## src/rtl/lsu_mem_pkg.sv

```systemverilog
// Shared encodings for the LSU / data-memory path: arbiter FSM states,
// LSU handshake states and an index-width helper.
package lsu_mem_pkg;

    localparam logic [1:0] ST_IDLE     = 2'd0;
    localparam logic [1:0] ST_ISSUE    = 2'd1;
    localparam logic [1:0] ST_WAIT_RSP = 2'd2;
    localparam logic [1:0] ST_RESPOND  = 2'd3;

    // Per-LSU request progress, shared by the LSU and the CU scheduler.
    typedef enum logic [1:0] {
        LSU_IDLE = 2'd0,
        LSU_REQ  = 2'd1,
        LSU_WAIT = 2'd2,
        LSU_DONE = 2'd3
    } lsu_state_e;

    // A single requester still needs a 1-bit index signal.
    function automatic int idx_w(input int n);
        return (n > 1) ? $clog2(n) : 1;
    endfunction

endpackage

```

## src/rtl/lsu_mem_arbiter_if.sv

```systemverilog
// Bus bundle between the LSU vector, the arbiter and the data-memory controller.
// The arbiter uses the slave view; the environment (LSUs + memory) the master view.
interface lsu_mem_arbiter_if #(
    parameter int NUM_REQ    = 4,
    parameter int ADDR_WIDTH = 8,
    parameter int DATA_WIDTH = 8
);
    logic [NUM_REQ-1:0]            req_valid;
    logic [NUM_REQ-1:0]            req_we;
    logic [NUM_REQ*ADDR_WIDTH-1:0] req_addr;
    logic [NUM_REQ*DATA_WIDTH-1:0] req_wdata;
    logic [NUM_REQ-1:0]            rsp_valid;
    logic [DATA_WIDTH-1:0]         rsp_rdata;

    logic                          mem_req_valid;
    logic                          mem_req_we;
    logic [ADDR_WIDTH-1:0]         mem_req_addr;
    logic [DATA_WIDTH-1:0]         mem_req_wdata;
    logic                          mem_req_ready;
    logic                          mem_rsp_valid;
    logic [DATA_WIDTH-1:0]         mem_rsp_rdata;

    modport slave (
        input  req_valid, req_we, req_addr, req_wdata,
        input  mem_req_ready, mem_rsp_valid, mem_rsp_rdata,
        output rsp_valid, rsp_rdata,
        output mem_req_valid, mem_req_we, mem_req_addr, mem_req_wdata
    );

    modport master (
        output req_valid, req_we, req_addr, req_wdata,
        output mem_req_ready, mem_rsp_valid, mem_rsp_rdata,
        input  rsp_valid, rsp_rdata,
        input  mem_req_valid, mem_req_we, mem_req_addr, mem_req_wdata
    );

endinterface

```

## src/rtl/rr_priority_pick.sv

```systemverilog
// Combinational round-robin pick: first set request bit at or above start_i,
// wrapping at N.
module rr_priority_pick
    import lsu_mem_pkg::*;
#(
    parameter int N  = 4,
    parameter int IW = idx_w(N)
) (
    input  logic [N-1:0]  req_i,
    input  logic [IW-1:0] start_i,
    output logic          found_o,
    output logic [IW-1:0] idx_o
);

    int            c;
    logic [IW-1:0] ci;

    always_comb begin
        found_o = 1'b0;
        idx_o   = '0;
        c       = 0;
        ci      = '0;
        for (int i = 0; i < N; i++) begin
            // start_i is always < N, so one wrap correction suffices.
            c = int'(start_i) + i;
            if (c >= N) c = c - N;
            ci = IW'(c);
            if (!found_o && req_i[ci]) begin
                found_o = 1'b1;
                idx_o   = ci;
            end
        end
    end

endmodule

```

## src/rtl/lsu_mem_arbiter.sv

```systemverilog
// Round-robin arbiter sharing one data-memory channel among NUM_REQ LSUs;
// one transaction in flight, completion reported as a one-hot rsp_valid pulse.
module lsu_mem_arbiter
    import lsu_mem_pkg::*;
#(
    parameter  int NUM_REQ    = 4,
    parameter  int ADDR_WIDTH = 8,
    parameter  int DATA_WIDTH = 8,
    localparam int IW         = idx_w(NUM_REQ)
) (
    input  logic                clk,
    input  logic                reset,
    lsu_mem_arbiter_if.slave    bus,
    output logic                busy,
    output logic [IW-1:0]       grant_idx
);

    logic [1:0]            state_q,    state_d;
    logic [IW-1:0]         rr_ptr_q,   rr_ptr_d;
    logic [IW-1:0]         grant_q,    grant_d;
    logic                  mreq_vld_q, mreq_vld_d;
    logic                  we_q,       we_d;
    logic [ADDR_WIDTH-1:0] addr_q,     addr_d;
    logic [DATA_WIDTH-1:0] wdata_q,    wdata_d;
    logic [NUM_REQ-1:0]    rsp_vld_q,  rsp_vld_d;
    logic [DATA_WIDTH-1:0] rdata_q,    rdata_d;
    logic                  busy_q,     busy_d;

    logic                  pick_found;
    logic [IW-1:0]         pick_idx;
    int                    next_ptr;

    rr_priority_pick #(.N(NUM_REQ), .IW(IW)) u_pick (
        .req_i   (bus.req_valid),
        .start_i (rr_ptr_q),
        .found_o (pick_found),
        .idx_o   (pick_idx)
    );

    always_comb begin
        state_d    = state_q;
        rr_ptr_d   = rr_ptr_q;
        grant_d    = grant_q;
        mreq_vld_d = mreq_vld_q;
        we_d       = we_q;
        addr_d     = addr_q;
        wdata_d    = wdata_q;
        rsp_vld_d  = rsp_vld_q;
        rdata_d    = rdata_q;
        busy_d     = busy_q;
        next_ptr   = int'(pick_idx) + 1;

        case (state_q)
            ST_IDLE: begin
                if (pick_found) begin
                    grant_d    = pick_idx;
                    we_d       = bus.req_we[pick_idx];
                    addr_d     = bus.req_addr[int'(pick_idx)*ADDR_WIDTH +: ADDR_WIDTH];
                    wdata_d    = bus.req_wdata[int'(pick_idx)*DATA_WIDTH +: DATA_WIDTH];
                    mreq_vld_d = 1'b1;
                    busy_d     = 1'b1;
                    rr_ptr_d   = (next_ptr >= NUM_REQ) ? '0 : IW'(next_ptr);
                    state_d    = ST_ISSUE;
                end
            end
            ST_ISSUE: begin
                // Request fields stay frozen until the controller takes them.
                if (bus.mem_req_ready) begin
                    mreq_vld_d = 1'b0;
                    state_d    = ST_WAIT_RSP;
                end
            end
            ST_WAIT_RSP: begin
                if (bus.mem_rsp_valid) begin
                    rdata_d            = we_q ? '0 : bus.mem_rsp_rdata;
                    rsp_vld_d          = '0;
                    rsp_vld_d[grant_q] = 1'b1;
                    state_d            = ST_RESPOND;
                end
            end
            ST_RESPOND: begin
                rsp_vld_d = '0;
                rdata_d   = '0;
                busy_d    = 1'b0;
                state_d   = ST_IDLE;
            end
            default: state_d = ST_IDLE;
        endcase
    end

    always_ff @(posedge clk) begin
        if (reset) begin
            state_q    <= ST_IDLE;
            rr_ptr_q   <= '0;
            grant_q    <= '0;
            mreq_vld_q <= 1'b0;
            we_q       <= 1'b0;
            addr_q     <= '0;
            wdata_q    <= '0;
            rsp_vld_q  <= '0;
            rdata_q    <= '0;
            busy_q     <= 1'b0;
        end else begin
            state_q    <= state_d;
            rr_ptr_q   <= rr_ptr_d;
            grant_q    <= grant_d;
            mreq_vld_q <= mreq_vld_d;
            we_q       <= we_d;
            addr_q     <= addr_d;
            wdata_q    <= wdata_d;
            rsp_vld_q  <= rsp_vld_d;
            rdata_q    <= rdata_d;
            busy_q     <= busy_d;
        end
    end

    assign bus.mem_req_valid = mreq_vld_q;
    assign bus.mem_req_we    = we_q;
    assign bus.mem_req_addr  = addr_q;
    assign bus.mem_req_wdata = wdata_q;
    assign bus.rsp_valid     = rsp_vld_q;
    assign bus.rsp_rdata     = rdata_q;
    assign busy              = busy_q;
    assign grant_idx         = grant_q;

endmodule

```

## src/flat_wrapper.sv

```systemverilog
// flat-port wrapper written by rule: the top's interface ports become plain ports
module lsu_mem_arbiter_flat import lsu_mem_pkg::*;
#(
    parameter  int NUM_REQ    = 4,
    parameter  int ADDR_WIDTH = 8,
    parameter  int DATA_WIDTH = 8,
    localparam int IW         = idx_w(NUM_REQ)
)
  (clk, reset, busy, grant_idx, bus_req_valid, bus_req_we, bus_req_addr, bus_req_wdata, bus_mem_req_ready, bus_mem_rsp_valid, bus_mem_rsp_rdata, bus_rsp_valid, bus_rsp_rdata, bus_mem_req_valid, bus_mem_req_we, bus_mem_req_addr, bus_mem_req_wdata);
  lsu_mem_arbiter_if #(.NUM_REQ(NUM_REQ), .ADDR_WIDTH(ADDR_WIDTH), .DATA_WIDTH(DATA_WIDTH)) bus_i ();
  input  logic clk;
  input  logic reset;
  output logic busy;
  output logic [IW-1:0] grant_idx;
  input wire logic [$bits(bus_i.req_valid)-1:0] bus_req_valid;
  input wire logic [$bits(bus_i.req_we)-1:0] bus_req_we;
  input wire logic [$bits(bus_i.req_addr)-1:0] bus_req_addr;
  input wire logic [$bits(bus_i.req_wdata)-1:0] bus_req_wdata;
  input wire logic [$bits(bus_i.mem_req_ready)-1:0] bus_mem_req_ready;
  input wire logic [$bits(bus_i.mem_rsp_valid)-1:0] bus_mem_rsp_valid;
  input wire logic [$bits(bus_i.mem_rsp_rdata)-1:0] bus_mem_rsp_rdata;
  output wire logic [$bits(bus_i.rsp_valid)-1:0] bus_rsp_valid;
  output wire logic [$bits(bus_i.rsp_rdata)-1:0] bus_rsp_rdata;
  output wire logic [$bits(bus_i.mem_req_valid)-1:0] bus_mem_req_valid;
  output wire logic [$bits(bus_i.mem_req_we)-1:0] bus_mem_req_we;
  output wire logic [$bits(bus_i.mem_req_addr)-1:0] bus_mem_req_addr;
  output wire logic [$bits(bus_i.mem_req_wdata)-1:0] bus_mem_req_wdata;
  assign bus_i.req_valid = bus_req_valid;
  assign bus_i.req_we = bus_req_we;
  assign bus_i.req_addr = bus_req_addr;
  assign bus_i.req_wdata = bus_req_wdata;
  assign bus_i.mem_req_ready = bus_mem_req_ready;
  assign bus_i.mem_rsp_valid = bus_mem_rsp_valid;
  assign bus_i.mem_rsp_rdata = bus_mem_rsp_rdata;
  assign bus_rsp_valid = bus_i.rsp_valid;
  assign bus_rsp_rdata = bus_i.rsp_rdata;
  assign bus_mem_req_valid = bus_i.mem_req_valid;
  assign bus_mem_req_we = bus_i.mem_req_we;
  assign bus_mem_req_addr = bus_i.mem_req_addr;
  assign bus_mem_req_wdata = bus_i.mem_req_wdata;
  lsu_mem_arbiter #(.NUM_REQ(NUM_REQ), .ADDR_WIDTH(ADDR_WIDTH), .DATA_WIDTH(DATA_WIDTH)) u_core (.clk(clk), .reset(reset), .bus(bus_i), .busy(busy), .grant_idx(grant_idx));
endmodule
```

## config.mk

```make
export PLATFORM = asap7
export DESIGN_NAME = lsu_mem_arbiter_flat
export DESIGN_NICKNAME = d
export VERILOG_FILES = /design/src/rtl/lsu_mem_pkg.sv /design/src/rtl/lsu_mem_arbiter_if.sv /design/src/rtl/rr_priority_pick.sv /design/src/rtl/lsu_mem_arbiter.sv /design/src/flat_wrapper.sv
export SDC_FILE = /design/constraint.sdc
export NUM_CORES = 1
export LEC_CHECK = 0
export BUFFER_PORTS_ARGS = -buffer_cell BUFx4_ASAP7_75t_R
export CAP_MARGIN = 40
export CORE_MARGIN = 1
export CORE_UTILIZATION = 44
export CORNER = TC
export CTS_BUF_LIST = BUFx8_ASAP7_75t_R
export CTS_CLUSTER_DIAMETER = 8
export DETAILED_ROUTE_END_ITERATION = 12
export PLACE_DENSITY_LB_ADDON = 0.25
export SLEW_MARGIN = 20
export SYNTH_ARGS = -nofsm -noshare
export SYNTH_HDL_FRONTEND = slang
export SYNTH_SLANG_ARGS = --single-unit
```

## constraint.sdc

```tcl
# times in ps, capacitances in fF
create_clock -name clk -period 299 [get_ports clk]
set_clock_uncertainty 15 [all_clocks]
set_input_delay 74.75 -clock clk [delete_from_list [all_inputs] [get_ports clk]]
set_output_delay 74.75 -clock clk [all_outputs]
set_load 5 [all_outputs]
```

==> results.md <==
- Status: finished clean
- M2 WL: 279 um
- H-Tree Depth: 2
- Clock buffer depth: 2
- Routed WL per cell: 1.71 um
- Reg2reg path depth: 7
- CTS Sinks: 37
- Post-route cell area: 48.8 sq um
- Inserted Clock Buffers: 5
- Worst R2R Setup Slack: 14 ps
- Xor/xnor share of the synthesized area: 0.481%
- Max Cap Violations: 0
- DP Wirelength: 655 um
- Leak: 48.4 nW
- Compound-cell area share of the yosys netlist: 29.7%
- Hold_buf cts: 0
- First-pass GRT wire length: 1.29 mm
- GRT Total Usage: 8.92%
- Die ar.: 115 sq um
- Relative slew slack: 75.6%
- Area Overhead vs Synth: 46.5%
- Adder-cell share of the synthesized area: 0%
- Post-place instance area: 47.6 sq um
- CTS tree: done
- Fmax: 3510 MHz
- Reg-to-Reg Start: u_core.rr_ptr_q[1]$_SDFFE_PP0P_
- Overall power: 567 uW
- Worst r2r dst: u_core.bus.mem_req_addr[0]$_SDFFE_PP0P_
- Proportion of layout cells with a drive suffix above 1: 59.6%
- Final ANT Viol Nets: 0
- Die W: 10.7 um
- Final setup margin: 14.0 ps
- DRC errors left: 0
- Chip height: 10.7 um
- Slew Viols, Final: 0
- Element type at the critical path end: register
- Largest net degree at the start of global routing: 32
- Yosys cell types: 25
- Simple-Gate Fraction of Synth Area: 27.9%
- Num ports: 117
- DRT iter0 DRCs: 55
- Flops & latches, synth: 37
- Worst hold path type: in2reg
- Startpoint Class: register
- GRT Residual Overflow: 0
- Signal arrival time at the worst endpoint: 313 ps
- RSZ-0062 raised after global routing: false
- Final min period: 285 ps
- Clock transition at the registers of the reported paths: 17 ps
- Final number of setup-violating endpoints: 0
- First-pass detailed-route iteration total: 3
- M3 Wirelength: 356 um
- Rows: 31
- Detailed Route WL: 819 um
- Core region area: 72.3 sq um
- Req. time, crit path: 327 ps
- Syn. warnings: 1
- Hold depth: 3
- Seq/Total Area, Yosys: 32.4%
- PwrDens: 11600 mW/mm^2
- Worst slack, placed: -19.9 ps
- Main combinational cell family by area after synthesis: compound AO/OA/AOI/OAI gates
- Post-CTS sizing: 0
- Clock root buffer: BUFx8
- Final Hold Fails: 0
- Cell Area, Synth: 33.3 sq um
- Antenna diode count: 0
- RD Place Congestion: 0.539
- Fin crit share: 95.3%
- Syn Area/Cell: 0.116 sq um
- WL M4: 81 um
- Vias in the first global route: 3042
- Clk Latency, worst-skew pair: 48 ps
- Synthesized Nets: 372
- IO Port Bufs: 116
- Critical path class: reg2reg
- Peak supply drop: 3560 uV
- Worst hold start: bus_mem_req_ready
- CP max FO: 27
- Worst Hold End: u_core.bus.mem_req_valid$_SDFFE_PP0P_
- Setup repair bufs after CTS: 0
- Final hold slack: 47.9 ps
- Worst-Margin Slew: 78.0 ps
- Initial Util: 46.1%
- Vias: 2990
- Number of vias per cell: 6.26
- Cells after Synth: 288
- Nets: 499
==> synth_stat cells <==
master	instances	share of area, %
AND2x2	62	16
AND3x1	7	1.8
AND4x1	2	0.61
AO21x1	31	8.1
AO221x1	4	1.8
AO221x2	8	3.9
AO222x2	3	1.6
AO22x1	8	3.2
AOI21x1	1	0.35
AOI221x1	1	0.61
BUFx2	10	2.2
BUFx3	5	1.3
BUFx6f	1	0.44
DFFHQNx1	37	32
INVx1	41	5.4
INVx2	1	0.18
NAND2x1	5	1.3
NAND3x1	1	0.48
NOR2x1	20	5.3
OA211x2	17	6.0
OA21x2	13	4.0
OAI21x1	1	0.35
OR3x1	7	1.8
OR4x1	1	0.31
XNOR2x2	1	0.48
==> state kept, by name (all words and copies together), names as in the netlist <==
name                      count
u_core.grant_idx              2
u_core.busy                   1
u_core.state_q                2
u_core.bus.rsp_rdata          8
u_core.bus.mem_req_valid      1
u_core.bus.mem_req_addr       8
u_core.bus.rsp_valid          4
u_core.rr_ptr_q               2
u_core.bus.mem_req_wdata      8
u_core.bus.mem_req_we         1
==> logic make-up (layout without fill, tap and decap cells) <==
logic type                after synthesis  count (layout)
xor gates and xnor gates                1               1
and+or+nand+nor                       105             105
DFF                                    37              37
buffers and inverters                  58             186
AOI/OAI and AO/OA                      87              87
==> layer usage <==
layer / global-route usage, % / share of wire (%)
M3: 16.9 / 43
M6: 0 / 0
M2: 17.3 / 34
M5: 6.75 / 12
M4: 3.03 / 9.9
M7: 0 / 0
==> through the flow <==
stage	utilization [%]	std cells	setup TNS, ps
after detailed placement	65.9	470	-253
final	67.5	478	0
after global routing	67.5	478	0
after floorplan	-	288	0
after CTS	67.5	478	0
after global placement	65.9	470	-228
==> worst max path at each step <==
| stage | to | startpoint | slack [ps] | cells after the start |
|---|---|---|---|---|
| 6_report | u_core.bus.mem_req_addr[0]$_SDFFE_PP0P_ | u_core.rr_ptr_q[1]$_SDFFE_PP0P_ | 14 | 7 |
| 5_1_grt | u_core.bus.mem_req_addr[0]$_SDFFE_PP0P_ | u_core.rr_ptr_q[1]$_SDFFE_PP0P_ | 6 | 7 |
| 4_1_cts | u_core.bus.mem_req_addr[0]$_SDFFE_PP0P_ | u_core.rr_ptr_q[1]$_SDFFE_PP0P_ | 16 | 7 |
| 3_5_place_dp | u_core.bus.mem_req_addr[0]$_SDFFE_PP0P_ | bus_req_valid[0] | -20 | 8 |
| 3_3_place_gp | u_core.bus.mem_req_addr[5]$_SDFFE_PP0P_ | bus_req_valid[0] | -18 | 8 |
| 2_1_floorplan | u_core.bus.mem_req_addr[6]$_SDFFE_PP0P_ | bus_req_valid[0] | 17 | 5 |
==> critical path, stage by stage, from the launching register on <==
cell	delay, ps
DFFHQNx1	59
BUFx3	25
AND3x1	28
AOI221x1	22
BUFx6f	36
AND2x2	27
OA211x2	31
AO221x2	36
==> power breakdown <==
| part | switching (mW) | internal (mW) | total, mW |
|---|---|---|---|
| clock | 0.0515 | 0.0700 | 0.121 |
| combinational | 0.112 | 0.141 | 0.253 |
| sequential | 0.0136 | 0.179 | 0.192 |
| total | 0.177 | 0.390 | 0.567 |
==> cell usage in the layout, fill, tap and decap left out, drive strengths merged, types with 2 or more instances in the layout <==
master    n
AO22      8
OA211    17
OA21     13
NOR2     20
BUF     142
AND3      7
AND2     62
OR3       7
DFFHQN   37
AND4      2
AO222     3
NAND2     5
AO221    12
INV      44
AO21     31
==> cell type report <==
type	instances	area (sq um)
Timing Repair Buffer	136	13.8
Multi-Input combinational cell	193	19.4
Tap cell	62	1.81
Clock inverter	2	0.117
Fill cell	424	23.5
Sequential cell	37	10.8
Clock buffer	6	1.05
Inverter	42	1.85
Power figures use the tool's default switching activity.
